$ cat config.mk
export PLATFORM = asap7
export DESIGN_NAME = cmp_result_filter_flat
export DESIGN_NICKNAME = d
export VERILOG_FILES = /design/src/rtl/cmp_result_filter_if.sv /design/src/rtl/cmp_result_filter.sv /design/src/flat_wrapper.sv
export SDC_FILE = /design/constraint.sdc
export NUM_CORES = 1
export LEC_CHECK = 0
export ABC_CLOCK_PERIOD_IN_PS = 318
export BUFFER_PORTS_ARGS = -buffer_cell BUFx2_ASAP7_75t_R
export CELL_PAD_IN_SITES_DETAIL_PLACEMENT = 1
export CELL_PAD_IN_SITES_GLOBAL_PLACEMENT = 1
export CORE_MARGIN = 1
export CORE_UTILIZATION = 41
export CORNER = TC
export CTS_CLUSTER_DIAMETER = 50
export CTS_CLUSTER_SIZE = 14
export DETAILED_ROUTE_END_ITERATION = 8
export GPL_TIMING_DRIVEN = 0
export MAX_ROUTING_LAYER = M5
export PLACE_DENSITY_LB_ADDON = 0.1
export SLEW_MARGIN = 15
export SYNTH_ARGS = -nofsm -noshare
export SYNTH_HDL_FRONTEND = slang
export SYNTH_SLANG_ARGS = --single-unit
$ cat constraint.sdc
# times in ps, capacitances in fF
create_clock -name clk -period 318 [get_ports clk]
set_input_delay 95.4 -clock clk [delete_from_list [all_inputs] [get_ports clk]]
set_output_delay 95.4 -clock clk [all_outputs]
set_load 2 [all_outputs]
$ cat src/rtl/cmp_result_filter_if.sv
// Purpose : Bundles the sample strobe, comparator flags, clear and all result
//           outputs of cmp_result_filter into one interface.
// Modports: master - drives in_valid/less/equal/greater/clr, observes results
//           slave  - the filter itself: consumes inputs, drives results
interface cmp_result_filter_if #(
    parameter int CNT_W = 8
) ();
    logic             in_valid;
    logic             less;
    logic             equal;
    logic             greater;
    logic             clr;
    logic             res_less;
    logic             res_equal;
    logic             res_greater;
    logic             res_valid;
    logic             chg_pulse;
    logic [CNT_W-1:0] chg_count;
    logic             err;

    modport master (
        output in_valid, less, equal, greater, clr,
        input  res_less, res_equal, res_greater, res_valid,
        input  chg_pulse, chg_count, err
    );

    modport slave (
        input  in_valid, less, equal, greater, clr,
        output res_less, res_equal, res_greater, res_valid,
        output chg_pulse, chg_count, err
    );
endinterface

$ cat src/rtl/cmp_result_filter.sv
// Purpose : Debounce stage behind a 4-bit magnitude comparator. A result is
//           committed only after STABLE_CNT consecutive identical legal samples;
//           the committed result is reported one-hot, every change is pulsed
//           and counted (saturating), and non-one-hot flag sets raise a sticky
//           error.
// Ports   : clk   - rising-edge clock
//           rst_n - asynchronous active-low reset
//           bus   - cmp_result_filter_if.slave
//                   in : in_valid, less, equal, greater, clr
//                   out: res_less, res_equal, res_greater, res_valid,
//                        chg_pulse, chg_count[CNT_W-1:0], err
module cmp_result_filter #(
    parameter int STABLE_CNT = 4,
    parameter int CNT_W      = 8
) (
    input  logic                 clk,
    input  logic                 rst_n,
    cmp_result_filter_if.slave   bus
);
    localparam int               RUN_W   = $clog2(STABLE_CNT + 1);
    localparam logic [RUN_W-1:0] RUN_MAX = RUN_W'(STABLE_CNT);
    localparam logic [RUN_W-1:0] RUN_ONE = RUN_W'(1);
    localparam logic [CNT_W-1:0] CNT_MAX = '1;
    localparam logic [CNT_W-1:0] CNT_ONE = CNT_W'(1);

    typedef enum logic [1:0] {ST_INIT, ST_LT, ST_EQ, ST_GT} state_t;
    // Same encoding as state_t so a candidate maps directly onto a state.
    typedef enum logic [1:0] {CODE_NONE, CODE_LT, CODE_EQ, CODE_GT} code_t;

    state_t           r_state;
    state_t           w_state_n;
    code_t            r_cand;
    code_t            w_cand_n;
    code_t            w_code;
    logic [RUN_W-1:0] r_run;
    logic [RUN_W-1:0] w_run_n;
    logic             w_legal;
    logic             w_illegal;
    logic             w_reach;
    logic             w_commit;

    logic             r_res_less;
    logic             r_res_equal;
    logic             r_res_greater;
    logic             r_res_valid;
    logic             r_chg_pulse;
    logic [CNT_W-1:0] r_chg_count;
    logic             r_err;

    // Flag decode: anything other than exactly one flag is NONE.
    always_comb begin
        w_code = CODE_NONE;
        unique case ({bus.less, bus.equal, bus.greater})
            3'b100:  w_code = CODE_LT;
            3'b010:  w_code = CODE_EQ;
            3'b001:  w_code = CODE_GT;
            default: w_code = CODE_NONE;
        endcase
    end

    assign w_legal   = bus.in_valid && (w_code != CODE_NONE);
    assign w_illegal = bus.in_valid && (w_code == CODE_NONE);

    // Candidate/run tracking. w_reach fires only on the sample that brings the
    // run up to STABLE_CNT; a run already saturated never re-triggers.
    always_comb begin
        w_cand_n = r_cand;
        w_run_n  = r_run;
        w_reach  = 1'b0;
        if (w_legal) begin
            if (w_code == r_cand) begin
                if (r_run != RUN_MAX) begin
                    w_run_n = r_run + RUN_ONE;
                    w_reach = (w_run_n == RUN_MAX);
                end
            end else begin
                w_cand_n = w_code;
                w_run_n  = RUN_ONE;
                w_reach  = (RUN_ONE == RUN_MAX);
            end
        end else if (w_illegal) begin
            w_cand_n = CODE_NONE;
            w_run_n  = '0;
        end
    end

    assign w_commit = w_reach && (2'(w_cand_n) != 2'(r_state));

    // Next-state logic of the result FSM.
    always_comb begin
        w_state_n = r_state;
        if (w_commit) begin
            w_state_n = state_t'(2'(w_cand_n));
        end
    end

    always_ff @(posedge clk or negedge rst_n) begin
        if (!rst_n) begin
            r_state <= ST_INIT;
        end else begin
            r_state <= w_state_n;
        end
    end

    always_ff @(posedge clk or negedge rst_n) begin
        if (!rst_n) begin
            r_cand <= CODE_NONE;
            r_run  <= '0;
        end else begin
            r_cand <= w_cand_n;
            r_run  <= w_run_n;
        end
    end

    // Result flags are registered from the next state so they change in the
    // same cycle as r_state, without a combinational decode on the outputs.
    always_ff @(posedge clk or negedge rst_n) begin
        if (!rst_n) begin
            r_res_less    <= 1'b0;
            r_res_equal   <= 1'b0;
            r_res_greater <= 1'b0;
            r_res_valid   <= 1'b0;
            r_chg_pulse   <= 1'b0;
        end else begin
            r_res_less    <= (w_state_n == ST_LT);
            r_res_equal   <= (w_state_n == ST_EQ);
            r_res_greater <= (w_state_n == ST_GT);
            r_res_valid   <= (w_state_n != ST_INIT);
            r_chg_pulse   <= w_commit;
        end
    end

    // Only changes of an existing result are counted; clear takes priority.
    always_ff @(posedge clk or negedge rst_n) begin
        if (!rst_n) begin
            r_chg_count <= '0;
            r_err       <= 1'b0;
        end else if (bus.clr) begin
            r_chg_count <= '0;
            r_err       <= 1'b0;
        end else begin
            if (w_commit && (r_state != ST_INIT) && (r_chg_count != CNT_MAX)) begin
                r_chg_count <= r_chg_count + CNT_ONE;
            end
            if (w_illegal) begin
                r_err <= 1'b1;
            end
        end
    end

    assign bus.res_less    = r_res_less;
    assign bus.res_equal   = r_res_equal;
    assign bus.res_greater = r_res_greater;
    assign bus.res_valid   = r_res_valid;
    assign bus.chg_pulse   = r_chg_pulse;
    assign bus.chg_count   = r_chg_count;
    assign bus.err         = r_err;
endmodule
$ cat src/flat_wrapper.sv
// flat-port wrapper written by rule: the top's interface ports become plain ports
module cmp_result_filter_flat 
#(
    parameter int STABLE_CNT = 4,
    parameter int CNT_W      = 8
)
  (clk, rst_n, bus_in_valid, bus_less, bus_equal, bus_greater, bus_clr, bus_res_less, bus_res_equal, bus_res_greater, bus_res_valid, bus_chg_pulse, bus_chg_count, bus_err);
  cmp_result_filter_if #(.CNT_W(CNT_W)) bus_i ();
  input  logic clk;
  input  logic rst_n;
  input wire logic [$bits(bus_i.in_valid)-1:0] bus_in_valid;
  input wire logic [$bits(bus_i.less)-1:0] bus_less;
  input wire logic [$bits(bus_i.equal)-1:0] bus_equal;
  input wire logic [$bits(bus_i.greater)-1:0] bus_greater;
  input wire logic [$bits(bus_i.clr)-1:0] bus_clr;
  output wire logic [$bits(bus_i.res_less)-1:0] bus_res_less;
  output wire logic [$bits(bus_i.res_equal)-1:0] bus_res_equal;
  output wire logic [$bits(bus_i.res_greater)-1:0] bus_res_greater;
  output wire logic [$bits(bus_i.res_valid)-1:0] bus_res_valid;
  output wire logic [$bits(bus_i.chg_pulse)-1:0] bus_chg_pulse;
  output wire logic [$bits(bus_i.chg_count)-1:0] bus_chg_count;
  output wire logic [$bits(bus_i.err)-1:0] bus_err;
  assign bus_i.in_valid = bus_in_valid;
  assign bus_i.less = bus_less;
  assign bus_i.equal = bus_equal;
  assign bus_i.greater = bus_greater;
  assign bus_i.clr = bus_clr;
  assign bus_res_less = bus_i.res_less;
  assign bus_res_equal = bus_i.res_equal;
  assign bus_res_greater = bus_i.res_greater;
  assign bus_res_valid = bus_i.res_valid;
  assign bus_chg_pulse = bus_i.chg_pulse;
  assign bus_chg_count = bus_i.chg_count;
  assign bus_err = bus_i.err;
  cmp_result_filter #(.STABLE_CNT(STABLE_CNT), .CNT_W(CNT_W)) u_core (.clk(clk), .rst_n(rst_n), .bus(bus_i));
endmodule
==> results of run 1 <==
per-stage QoR:
| step | std cells | area (µm²) | hold slack [ps] |
|---|---|---|---|
| 6_report | 253 | 24.5 | 52.2 |
| 5_1_grt | 253 | 24.5 | 53.2 |
| 4_1_cts | 251 | 24.3 | 53.5 |
| 3_5_place_dp | 247 | 24.0 | 63.9 |
| 3_3_place_gp | 247 | 24.0 | 61.9 |
| 2_1_floorplan | 180 | 21.3 | 59.2 |
final timing paths:
kind	from	end	slack, ps	depth (start not counted)
worst max-delay path	bus_in_valid	u_core.bus.chg_count[0]	11	8
worst min-delay path	rst_n	u_core.r_run[0]	52	1
worst max register to register	u_core.bus.chg_count[1]	u_core.bus.chg_count[0]	13	6
worst min register to register	u_core.bus.chg_count[7]	u_core.bus.chg_count[7]	61	1
max in group asynchronous	rst_n	u_core.bus.chg_count[7]	240	1
min in group clk	u_core.bus.chg_count[7]	u_core.bus.chg_count[7]	61	1
area by class of cell:
| type | instances | area, µm² | share of cell area (%) |
|---|---|---|---|
| Inverter | 28 | 1.25 | 5.12 |
| Clock buffer | 4 | 0.292 | 1.19 |
| Buffer | 6 | 0.671 | 2.74 |
| Tie cell | 21 | 0.919 | 3.75 |
| Multi-Input combinational cell | 104 | 10.5 | 43.0 |
| Sequential cell | 21 | 7.96 | 32.5 |
| Tap cell | 50 | 1.46 | 5.95 |
| Timing Repair Buffer | 19 | 1.41 | 5.77 |
cells in the mapped netlist:
| cell type | instances | share of area (%) |
|---|---|---|
| AOI211x1_ASAP7_75t_R | 1 | 0.86 |
| INVx1_ASAP7_75t_R | 26 | 5.6 |
| NOR3x1_ASAP7_75t_R | 2 | 1.6 |
| OR2x2_ASAP7_75t_R | 2 | 0.86 |
| BUFx6f_ASAP7_75t_R | 3 | 2.1 |
| NOR2x1_ASAP7_75t_R | 12 | 5.1 |
| AND3x1_ASAP7_75t_R | 14 | 6.0 |
| DFFASRHQNx1_ASAP7_75t_R | 21 | 39 |
| AND5x1_ASAP7_75t_R | 1 | 0.57 |
| AO21x2_ASAP7_75t_R | 1 | 0.50 |
| INVx2_ASAP7_75t_R | 2 | 0.57 |
| AND3x2_ASAP7_75t_R | 1 | 0.50 |
| AND2x2_ASAP7_75t_R | 7 | 3.0 |
| TIEHIx1_ASAP7_75t_R | 1 | 0.21 |
| AOI21x1_ASAP7_75t_R | 4 | 2.3 |
| OR4x1_ASAP7_75t_R | 3 | 1.5 |
| XOR2x2_ASAP7_75t_R | 2 | 1.6 |
| OAI22x1_ASAP7_75t_R | 1 | 0.71 |
| XOR2x1_ASAP7_75t_R | 2 | 1.7 |
| OR5x1_ASAP7_75t_R | 2 | 1.1 |
| BUFx3_ASAP7_75t_R | 1 | 0.43 |
| BUFx2_ASAP7_75t_R | 2 | 0.71 |
| AND4x1_ASAP7_75t_R | 7 | 3.5 |
| NAND2x1_ASAP7_75t_R | 4 | 1.7 |
| OAI21x1_ASAP7_75t_R | 4 | 2.3 |
| AO31x2_ASAP7_75t_R | 1 | 1.1 |
| OR3x1_ASAP7_75t_R | 9 | 3.8 |
| AO21x1_ASAP7_75t_R | 14 | 6.0 |
| OA211x2_ASAP7_75t_R | 2 | 1.1 |
| OA21x2_ASAP7_75t_R | 8 | 4.0 |
timing repair:
action / CTS / global route
setup buffers: 0 / 2
gates resized for setup: 0 / 0
hold endpoints to repair: 0 / 0
endpoints found under the setup margin: 0 / 1
state kept, by name, summed over array words and instances, names as in the netlist:
register	flops
u_core.bus.chg_count	8
u_core.bus.chg_pulse	1
u_core.bus.err	1
u_core.bus.res_equal	1
u_core.bus.res_greater	1
u_core.bus.res_less	1
u_core.bus.res_valid	1
u_core.r_cand	2
u_core.r_run	3
u_core.r_state	2
layer usage:
metal | global-route usage [%] | part of all wire, %
M6 | - | 0
M3 | 14.5 | 54
M5 | 1.41 | 2.2
M7 | - | 0
M2 | 13.9 | 36
M4 | 1.34 | 7.1
critical path, delay by kind of cell:
family / cells / cell delay (ps)
buffers and inverters: 3 / 80
and+or+nand+nor: 5 / 160
power groups by stage:
stage	logic (W)	clock network (W)	registers [W]
after floorplan	0.0000535	0	0.0000659
after global placement	0.0000644	0	0.0000666
after detailed placement	0.0000655	0	0.0000670
after CTS	0.0000658	0.0000372	0.0000651
after global routing	0.0000705	0.0000389	0.0000651
final	0.0000669	0.0000365	0.0000645
cells by family (layout without fill, tap and decap cells):
group / after synthesis / in the layout / synth area share, %
other: 1 / 21 / 0.214
buffers and inverters: 34 / 57 / 9.41
XOR/XNOR: 4 / 4 / 3.28
AO/OA/AOI/OAI: 36 / 36 / 18.9
AND/OR/NAND/NOR: 64 / 64 / 29.3
flip-flops: 21 / 21 / 38.9
==> summary.txt, run 1 <==
Floorplan
  • Die W: ~9 µm
  • Total die area: 82.1 µm²
  • Boundary Pins: 21
  • Floorplan Core Area: 47.4 µm²
  • Die boundary height: approximately 9.1 µm
  • Starting density of the core: 43.2%
  • Std cell rows: 25

Yosys
  • Mean area per synthesized cell: 0.128 µm²
  • Cell area after synthesis: 20.5 µm²
  • #FFs+latches synth: 21
  • Number of distinct library cell variants in the gate-level netlist after synthesis: 30
  • Sequential element share of the synthesized area: 38.9%
  • Yosys warnings: 1
  • Post-synthesis instance total: 160

Setup path
  • Worst setup path category: primary input to register
  • Critical path endpoint category: register
  • Element type at the critical path start: primary input
  • CP required: 349 ps
  • Critical path fanouts, max: 9
  • Cells traversed along the worst timing path: BUFx2 -> INVx1 -> NOR3x1 -> OR5x1 -> OR2x2 -> BUFx6f -> NAND2x1 -> AND3x2
  • Data arrival time of the critical path: 339 ps
  • Peak per-stage delay on the critical path: 58 ps
  • Slowest stage cell on the critical path: OR5x1_ASAP7_75t_R

Cells and area
  • Util after Layout: 51.7%
  • Layout cell share with drive strength beyond 1: 27.1%
  • Fill count: roughly 360
  • Final net count: between 200 and 250
  • Highest-count cells in the layout ignoring fill and taps: INVx1_ASAP7_75t_R, BUFx2_ASAP7_75t_R, DFFASRHQNx1_ASAP7_75t_R, TIEHIx1_ASAP7_75t_R
  • Antenna fix cells: 0
  • Layout overhead on the synthesized area: 19.7%
  • Most common cell after layout, fill and taps aside: INVx1_ASAP7_75t_R

Power and ir drop
  • Power Dens Cells: 6850 mW/mm²
  • Combinational power share: 39.9%
  • Share of power burned in the clock network: 21.7%
  • Power share of the sequential group: between 30% and 40%
  • Power Total: 0.000168 W
  • Leakage power: 17.6 nW
  • Cell internal power dissipation: 0.0000994 W
  • Worst ir drop on vdd: 0.00162 V
  • Net Switching: 0.0000684 W
  • Fraction of power spent switching nets: 40.8%

STA
  • Number of max-slew violations in the final report: 0
  • Final setup TNS: 0 ps
  • Final Worst Setup Slack: around 11 ps
  • Setup repair after global routing missed its margin: false
  • Worst slew pin tran: roughly 90 ps
  • Highest attainable clock frequency: 3250 MHz
  • Rel. slew slack: 71.9%
  • Min Clock Period, post-route: 307 ps
  • Final clock skew: between 4 and 5 ps
  • Share of the cycle needed by the critical path after routing: between 90% and 100%
  • Final setup violation count: 0
  • Hold violation total from the final report: 0

Status
  • Outcome: finished, final reports clean

Worst hold path
  • Type of the tightest min-delay check: primary input to asynchronous set/reset pin

Global routing
  • Vias in the first global route: roughly 1.5k
  • Largest net degree at the start of global routing: 22
  • Total GRT Usage: 8.44%
  • Global-route wire length before repair: between 600 and 700 µm
  • GRT Residual Overflow: 0

CTS
  • Clk slew on worst S/H paths: 36 ps
  • Total number of H-tree levels: 1
  • Clock latency on the worst-skew pair: 47 ps
  • Root Buffer Master: BUFx2_ASAP7_75t_R
  • Maximum buffer depth of the clock tree: 2
  • Total CTS buffers: 3
  • CTS tree: built
  • Clk sink count: 21
  • Post-CTS Hold Fix Bufs: 0

Drt
  • WL M3: 220 µm
  • Initial detailed-routing violation count: 26
  • Drt pass-1 iters: 2
  • Routed WL per cell: 1.60 µm
  • Total number of vias: 1,505
  • Count of nets left with antenna violations after detail routing: 0
  • Via density per instance: 5.95
  • Routed wire length on M4: 29 µm
  • DRC Markers: 0
  • Overall routed net length: 406 µm
  • Wire length on M2: 147 µm

Place
  • Final weighted congestion of routability-driven global placement: 0.580
  • Dpl hpwl: 327 µm
  • Setup Slack @ Placement: -39.5 ps
  • Port Buf Inserts: 17

Job
  • Count of max-cap constraint violations: 0
No activity file was read; power rests on OpenSTA's default activity.
==> run 2, diff against run 1 <==
--- a/config.mk
+++ b/config.mk
@@ -15,7 +15,6 @@
 export CTS_CLUSTER_DIAMETER = 50
 export CTS_CLUSTER_SIZE = 14
 export DETAILED_ROUTE_END_ITERATION = 8
-export GPL_TIMING_DRIVEN = 0
 export MAX_ROUTING_LAYER = M5
 export PLACE_DENSITY_LB_ADDON = 0.1
 export SLEW_MARGIN = 15
==> summary.txt, run 2 (synthesized netlist as in run 1, its figures left out) <==
Drt
  • Initial detailed-routing violation count: 8 (was 26)
  • Wire length on M2: 172 µm (was 147 µm)
  • Routed WL per cell: 1.66 µm (was 1.60 µm)
  • Drt pass-1 iters: 2 (unchanged)
  • Routed wire length on M4: 27 µm (was 29 µm)
  • DRC Markers: 0 (unchanged)
  • Count of nets left with antenna violations after detail routing: 0 (unchanged)
  • WL M3: 228 µm (was 220 µm)
  • Total number of vias: 1,613 (was 1,505)
  • Overall routed net length: 444 µm (was 406 µm)
  • Top routing layer in use: M5 (unchanged)
  • Via density per instance: 6.04 (was 5.95)

Floorplan
  • Die boundary height: 9.06 µm (unchanged)
  • Total die area: 82.1 µm² (unchanged)
  • Floorplan Core Area: 47.4 µm² (unchanged)
  • Std cell rows: 25 (unchanged)
  • Die W: 9.06 µm (unchanged)
  • Starting density of the core: 43.2% (unchanged)
  • Boundary Pins: 21 (unchanged)

STA
  • Setup repair after global routing missed its margin: false (unchanged)
  • Rel. slew slack: 70.4% (was 71.9%)
  • Final Worst Setup Slack: 26.4 ps (was 10.5 ps)
  • Final clock skew: 3.93 ps (was 4.03 ps)
  • Number of max-slew violations in the final report: 0 (unchanged)
  • Worst slew pin tran: 94.7 ps (was 90.0 ps)
  • Highest attainable clock frequency: 3430 MHz (was 3250 MHz)
  • Final setup violation count: 0 (unchanged)
  • Worst hold slack across all endpoints: 50.5 ps (was 52.2 ps)
  • Min Clock Period, post-route: 292 ps (was 307 ps)
  • Share of the cycle needed by the critical path after routing: 91.7% (was 96.7%)
  • Hold violation total from the final report: 0 (unchanged)

Cells and area
  • Highest-count cells in the layout ignoring fill and taps: INVx1_ASAP7_75t_R, BUFx2_ASAP7_75t_R, DFFASRHQNx1_ASAP7_75t_R, TIEHIx1_ASAP7_75t_R, BUFx3_ASAP7_75t_R (was INVx1_ASAP7_75t_R, BUFx2_ASAP7_75t_R, DFFASRHQNx1_ASAP7_75t_R, TIEHIx1_ASAP7_75t_R)
  • Fill count: 372 (was 355)
  • Area occupied by registers: 7.96 µm² (unchanged)
  • Most common cell after layout, fill and taps aside: INVx1_ASAP7_75t_R (unchanged)
  • Layout overhead on the synthesized area: 26.0% (was 19.7%)
  • Number of flip-flops under the largest register name: 8 (unchanged)
  • Antenna fix cells: 0 (unchanged)
  • Util after Layout: 54.4% (was 51.7%)
  • Layout cell share with drive strength beyond 1: 31.8% (was 27.1%)
  • Final net count: 225 (was 211)
  • Post-route cell area: 25.8 µm² (was 24.5 µm²)
  • Area of the multi-input gates: 10.5 µm² (unchanged)

Setup path
  • Launching point of the worst reg2reg path: u_core.r_cand[0] (was u_core.bus.chg_count[1])
  • Critical path endpoint category: register (unchanged)
  • Data arrival time of the critical path: 327 ps (was 339 ps)
  • Number of cells on the worst reg-to-reg path: 7 (was 6)
  • Worst reg-to-reg setup slack: 26 ps (was 13 ps)
  • R2r endpoint: u_core.bus.chg_count[3] (was u_core.bus.chg_count[0])
  • Worst setup path category: register to register (was primary input to register)
  • Element type at the critical path start: register (was primary input)
  • CP required: 354 ps (was 349 ps)
  • Critical path fanouts, max: 6 (was 9)

Worst hold path
  • Type of the tightest min-delay check: primary input to asynchronous set/reset pin (unchanged)

Power and ir drop
  • Net Switching: 0.0000724 W (was 0.0000684 W)
  • Worst ir drop on vdd: 0.00134 V (was 0.00162 V)
  • Power share of the sequential group: 35.4% (was 38.4%)
  • Share of power burned in the clock network: 27.1% (was 21.7%)
  • Combinational power share: 37.5% (was 39.9%)
  • Cell internal power dissipation: 0.000111 W (was 0.0000994 W)
  • Fraction of power spent switching nets: 39.5% (was 40.8%)
  • Power Dens Cells: 7110 mW/mm² (was 6850 mW/mm²)
  • Leakage power: 20.0 nW (was 17.6 nW)

Job
  • Count of max-cap constraint violations: 0 (unchanged)

CTS
  • Total CTS buffers: 3 (unchanged)
  • Root Buffer Master: BUFx2_ASAP7_75t_R (unchanged)
  • CTS tree: built (unchanged)
  • Setup Buffers After CTS: 0 (unchanged)
  • Maximum buffer depth of the clock tree: 2 (unchanged)
  • Cells resized by post-CTS repair: 0 (unchanged)
  • Clk slew on worst S/H paths: 40 ps (was 36 ps)
  • Clk sink count: 21 (unchanged)
  • Clock latency on the worst-skew pair: 50 ps (was 47 ps)
  • Total number of H-tree levels: 1 (unchanged)
  • Post-CTS Hold Fix Bufs: 0 (unchanged)

Global routing
  • GRT Residual Overflow: 0 (unchanged)
  • Vias in the first global route: 1,628 (was 1,530)
  • Largest net degree at the start of global routing: 22 (unchanged)
  • Total GRT Usage: 9.57% (was 8.44%)
  • Global-route wire length before repair: 746 µm (was 673 µm)

Place
  • Dpl hpwl: 360 µm (was 327 µm)
  • Port Buf Inserts: 20 (was 17)
  • Placed inst area: 25.4 µm² (was 24.0 µm²)
  • Setup Slack @ Placement: -19.0 ps (was -39.5 ps)
  • Final weighted congestion of routability-driven global placement: 0.563 (was 0.580)

Status
  • Outcome: finished, final reports clean (unchanged)
[run 2: cell count changes in the layout (fill, tap and decap cells not counted)]
cell / delta
BUFx6f_ASAP7_75t_R: -1
BUFx3_ASAP7_75t_R: +14
BUFx10_ASAP7_75t_R: +1
[run 2: worst max path at each step]
stage          cells past startpoint                       to  slack (ps)              from
2_1_floorplan                      8  u_core.bus.chg_count[0]         0.3          bus_less
3_3_place_gp                       8  u_core.bus.chg_count[6]         -14       bus_greater
3_5_place_dp                       8  u_core.bus.chg_count[6]         -19       bus_greater
4_1_cts                            7  u_core.bus.chg_count[3]          26  u_core.r_cand[0]
5_1_grt                            6  u_core.bus.chg_count[1]          16  u_core.r_cand[0]
6_report                           7  u_core.bus.chg_count[3]          26  u_core.r_cand[0]
[run 2: layout make-up]
| class | instances | share of cell area, % |
|---|---|---|
| sequential | 21 | 30.9 |
| timing repair buffer | 39 | 12.6 |
| tap | 50 | 5.66 |
| inverter | 28 | 4.86 |
| clock buffer | 4 | 1.64 |
| tie | 21 | 3.56 |
| multi-input combinational | 104 | 40.8 |
[run 2: per-layer routing]
layer,track usage (%),vias up
M5,2.65,0
M4,1.86,18
M2,15.3,907
M6,-,0
M1,-,629
M3,15.7,59
M7,-,-
[run 2: power groups by stage]
stage / Combinational (W) / Clock, W / Sequential [W]
after floorplan: 0.0000535 / 0 / 0.0000659
after global placement: 0.0000677 / 0 / 0.0000666
after detailed placement: 0.0000686 / 0 / 0.0000670
after CTS: 0.0000689 / 0.0000496 / 0.0000650
after global routing: 0.0000722 / 0.0000518 / 0.0000654
final: 0.0000688 / 0.0000496 / 0.0000649
[run 2: stage by stage]
| stage | setup TNS (ps) | total power, W | instances |
|---|---|---|---|
| after global placement | -85.1 | 0.000134 | 263 |
| after floorplan | 0 | 0.000119 | 180 |
| after global routing | 0 | 0.000189 | 267 |
| final | 0 | 0.000183 | 267 |
| after CTS | 0 | 0.000184 | 267 |
| after detailed placement | -116 | 0.000136 | 263 |
[run 2: critical path, cell delays in order (launching register included)]
cell	delay (ps)
DFFASRHQNx1_ASAP7_75t_R	90
INVx1_ASAP7_75t_R	23
AND4x1_ASAP7_75t_R	39
OAI21x1_ASAP7_75t_R	18
BUFx6f_ASAP7_75t_R	21
AOI21x1_ASAP7_75t_R	21
AND5x1_ASAP7_75t_R	46
AO21x2_ASAP7_75t_R	18
==> run 3, diff against run 2 <==
--- a/config.mk
+++ b/config.mk
@@ -5,12 +5,12 @@
 export SDC_FILE = /design/constraint.sdc
 export NUM_CORES = 1
 export LEC_CHECK = 0
-export ABC_CLOCK_PERIOD_IN_PS = 318
+export ABC_CLOCK_PERIOD_IN_PS = 280
 export BUFFER_PORTS_ARGS = -buffer_cell BUFx2_ASAP7_75t_R
 export CELL_PAD_IN_SITES_DETAIL_PLACEMENT = 1
 export CELL_PAD_IN_SITES_GLOBAL_PLACEMENT = 1
 export CORE_MARGIN = 1
-export CORE_UTILIZATION = 41
+export CORE_UTILIZATION = 45
 export CORNER = TC
 export CTS_CLUSTER_DIAMETER = 50
 export CTS_CLUSTER_SIZE = 14
==> constraint.sdc (replaced) <==
# times in ps, capacitances in fF
create_clock -name clk -period 280 [get_ports clk]
set_input_delay 84 -clock clk [delete_from_list [all_inputs] [get_ports clk]]
set_output_delay 84 -clock clk [all_outputs]
set_load 2 [all_outputs]
==> summary.txt, run 3 (synthesized netlist as in run 1, its figures left out) <==
Cells and area
  • Final net count: 236 (was 225)
  • Fill count: 367 (was 372)
  • Layout cell share with drive strength beyond 1: 36.8% (was 31.8%)
  • Highest-count cells in the layout ignoring fill and taps: BUFx3_ASAP7_75t_R, INVx1_ASAP7_75t_R, BUFx2_ASAP7_75t_R (was INVx1_ASAP7_75t_R, BUFx2_ASAP7_75t_R, DFFASRHQNx1_ASAP7_75t_R, TIEHIx1_ASAP7_75t_R, BUFx3_ASAP7_75t_R)
  • Antenna fix cells: 0 (unchanged)
  • Post-route cell area: 26.7 µm² (was 25.8 µm²)
  • Final Instance Count excl. Fillers: 276 (was 267)
  • Layout overhead on the synthesized area: 30.5% (was 26.0%)
  • Most common cell after layout, fill and taps aside: BUFx3_ASAP7_75t_R (was INVx1_ASAP7_75t_R)
  • Number of flip-flops under the largest register name: 8 (unchanged)

CTS
  • Total number of H-tree levels: 1 (unchanged)
  • Clk sink count: 21 (unchanged)
  • Total CTS buffers: 3 (unchanged)
  • Maximum buffer depth of the clock tree: 2 (unchanged)
  • Root Buffer Master: BUFx2_ASAP7_75t_R (unchanged)
  • Clock latency on the worst-skew pair: 48 ps (was 50 ps)
  • Clk slew on worst S/H paths: 34 ps (was 40 ps)
  • CTS tree: built (unchanged)

Floorplan
  • Die W: 8.74 µm (was 9.06 µm)
  • Boundary Pins: 21 (unchanged)
  • Die boundary height: 8.74 µm (was 9.06 µm)
  • Std cell rows: 24 (was 25)
  • Starting density of the core: 47.1% (was 43.2%)
  • Floorplan Core Area: 43.4 µm² (was 47.4 µm²)
  • Total die area: 76.4 µm² (was 82.1 µm²)

Setup path
  • Critical path fanouts, max: 5 (was 6)
  • Top delay family on crit path: simple AND/OR/NAND/NOR gates (was flip-flops)
  • Launching point of the worst reg2reg path: u_core.r_cand[1] (was u_core.r_cand[0])
  • Data arrival time of the critical path: 308 ps (was 327 ps)
  • Element type at the critical path start: register (unchanged)
  • Worst reg-to-reg setup slack: 4 ps (was 26 ps)
  • Worst Path Buf+Inv: 0 (was 2)
  • Critical path endpoint category: register (unchanged)
  • Number of cells on the worst reg-to-reg path: 6 (was 7)
  • Cells traversed along the worst timing path: NOR2x1 -> AND3x4 -> AND4x2 -> OA211x2 -> AND4x1 -> AO21x1 (was INVx1 -> AND4x1 -> OAI21x1 -> BUFx6f -> AOI21x1 -> AND5x1 -> AO21x2)
  • Peak per-stage delay on the critical path: 79 ps (was 90 ps)
  • Slowest stage cell on the critical path: DFFASRHQNx1_ASAP7_75t_R (unchanged)
  • R2r endpoint: u_core.bus.chg_count[1] (was u_core.bus.chg_count[3])
  • CP required: 313 ps (was 354 ps)
  • Worst setup path category: register to register (unchanged)

Power and ir drop
  • Leakage power: 21.9 nW (was 20.0 nW)
  • Power share of the sequential group: 36.8% (was 35.4%)
  • Net Switching: 0.0000789 W (was 0.0000724 W)
  • Share of power burned in the clock network: 21.0% (was 27.1%)
  • Fraction of power spent switching nets: 40.6% (was 39.5%)
  • Worst ir drop on vdd: 0.00172 V (was 0.00134 V)
  • Power Dens Cells: 7290 mW/mm² (was 7110 mW/mm²)
  • Cell internal power dissipation: 0.000116 W (was 0.000111 W)
  • Combinational power share: 42.2% (was 37.5%)

STA
  • Worst slew pin tran: 94.6 ps (was 94.7 ps)
  • Rel. slew slack: 70.4% (about the same)
  • Hold violation total from the final report: 0 (unchanged)
  • Final Worst Setup Slack: 4.40 ps (was 26.4 ps)
  • Final clock skew: 5.43 ps (was 3.93 ps)
  • Setup repair after global routing missed its margin: true (was false)
  • Min Clock Period, post-route: 276 ps (was 292 ps)
  • Share of the cycle needed by the critical path after routing: 98.4% (was 91.7%)
  • Highest attainable clock frequency: 3630 MHz (was 3430 MHz)
  • Final setup violation count: 0 (unchanged)
  • Number of max-slew violations in the final report: 0 (unchanged)

Place
  • Dpl hpwl: 372 µm (was 360 µm)
  • # placed instances: 269 (was 263)
  • Setup Slack @ Placement: -42.7 ps (was -19.0 ps)
  • Final weighted congestion of routability-driven global placement: 0.595 (was 0.563)
  • Placed inst area: 26.0 µm² (was 25.4 µm²)
  • Port Buf Inserts: 20 (unchanged)

Drt
  • Count of nets left with antenna violations after detail routing: 0 (unchanged)
  • Drt pass-1 iters: 3 (was 2)
  • Overall routed net length: 437 µm (was 444 µm)
  • DRC Markers: 0 (unchanged)
  • Routed WL per cell: 1.58 µm (was 1.66 µm)
  • Via density per instance: 5.97 (was 6.04)
  • Initial detailed-routing violation count: 15 (was 8)
  • Total number of vias: 1,648 (was 1,613)

Job
  • Count of max-cap constraint violations: 0 (unchanged)

Global routing
  • Total GRT Usage: 9.59% (was 9.57%)
  • Largest net degree at the start of global routing: 22 (unchanged)
  • GRT Residual Overflow: 0 (unchanged)
  • Vias in the first global route: 1,658 (was 1,628)
  • Global-route wire length before repair: 731 µm (was 746 µm)

Status
  • Outcome: finished, final reports clean (unchanged)

Worst hold path
  • Type of the tightest min-delay check: primary input to asynchronous set/reset pin (unchanged)
[run 3: worst max path at each step]
stage | start | endpoint | slack, ps | depth (start not counted)
final | u_core.r_cand[1] | u_core.bus.chg_count[1] | 4 | 6
after global routing | u_core.r_cand[1] | u_core.bus.chg_count[1] | -4 | 6
after CTS | u_core.r_cand[0] | u_core.bus.chg_count[1] | 0.2 | 6
after detailed placement | bus_in_valid | u_core.bus.chg_count[0] | -43 | 7
after global placement | bus_in_valid | u_core.bus.chg_count[0] | -36 | 7
after floorplan | bus_less | u_core.bus.chg_count[0] | -18 | 8
[run 3: power by group through the flow]
| stage | Clock (W) | Sequential [W] | Combinational [W] |
|---|---|---|---|
| global route | 0.0000437 | 0.0000721 | 0.0000862 |
| CTS | 0.0000420 | 0.0000716 | 0.0000813 |
| finish | 0.0000408 | 0.0000717 | 0.0000821 |
| detailed placement | 0 | 0.0000738 | 0.0000808 |
| global placement | 0 | 0.0000735 | 0.0000791 |
| floorplan | 0 | 0.0000748 | 0.0000624 |
[run 3: stage by stage]
stage / setup TNS (ps) / hold WS, ps / power, W / utilization, %
2_1_floorplan: -102 / 59.2 / 0.000137 / -
3_3_place_gp: -350 / 63.6 / 0.000153 / 59.9
3_5_place_dp: -446 / 66.3 / 0.000155 / 59.9
4_1_cts: 0 / 42.3 / 0.000195 / 60.9
5_1_grt: -6.14 / 42.0 / 0.000202 / 61.5
6_report: 0 / 43.8 / 0.000195 / 61.5
[run 3: final cells by class]
class | instances | area (µm²) | area share [%]
Sequential cell | 21 | 7.96 | 29.8
Tie cell | 21 | 0.919 | 3.44
Tap cell | 48 | 1.40 | 5.24
Timing Repair Buffer | 50 | 4.14 | 15.5
Inverter | 28 | 1.25 | 4.70
Multi-Input combinational cell | 104 | 10.7 | 40.2
Clock buffer | 4 | 0.292 | 1.09
[run 3: worst reg2reg max path, stage delays in order (launching register included)]
cell	delay, ps
DFFASRHQNx1_ASAP7_75t_R	79
NOR2x1_ASAP7_75t_R	28
AND3x4_ASAP7_75t_R	34
AND4x2_ASAP7_75t_R	43
OA211x2_ASAP7_75t_R	32
AND4x1_ASAP7_75t_R	30
AO21x1_ASAP7_75t_R	17
[run 3: repair_timing]
action,in CTS,in global routing
cloned,0,0
setup buffers,1,2
setup endpoints to repair,1,4
hold buffers,0,0
pin swaps,1,7
gates resized for setup,1,2
[run 3: per-layer routing]
layer,routed length (µm),global-route usage [%],vias up
M2,160,14.7,926
M6,0,-,0
M4,23,1.55,9
M3,246,17.2,62
M7,0,-,-
M5,7,1.74,0
M1,-,-,651
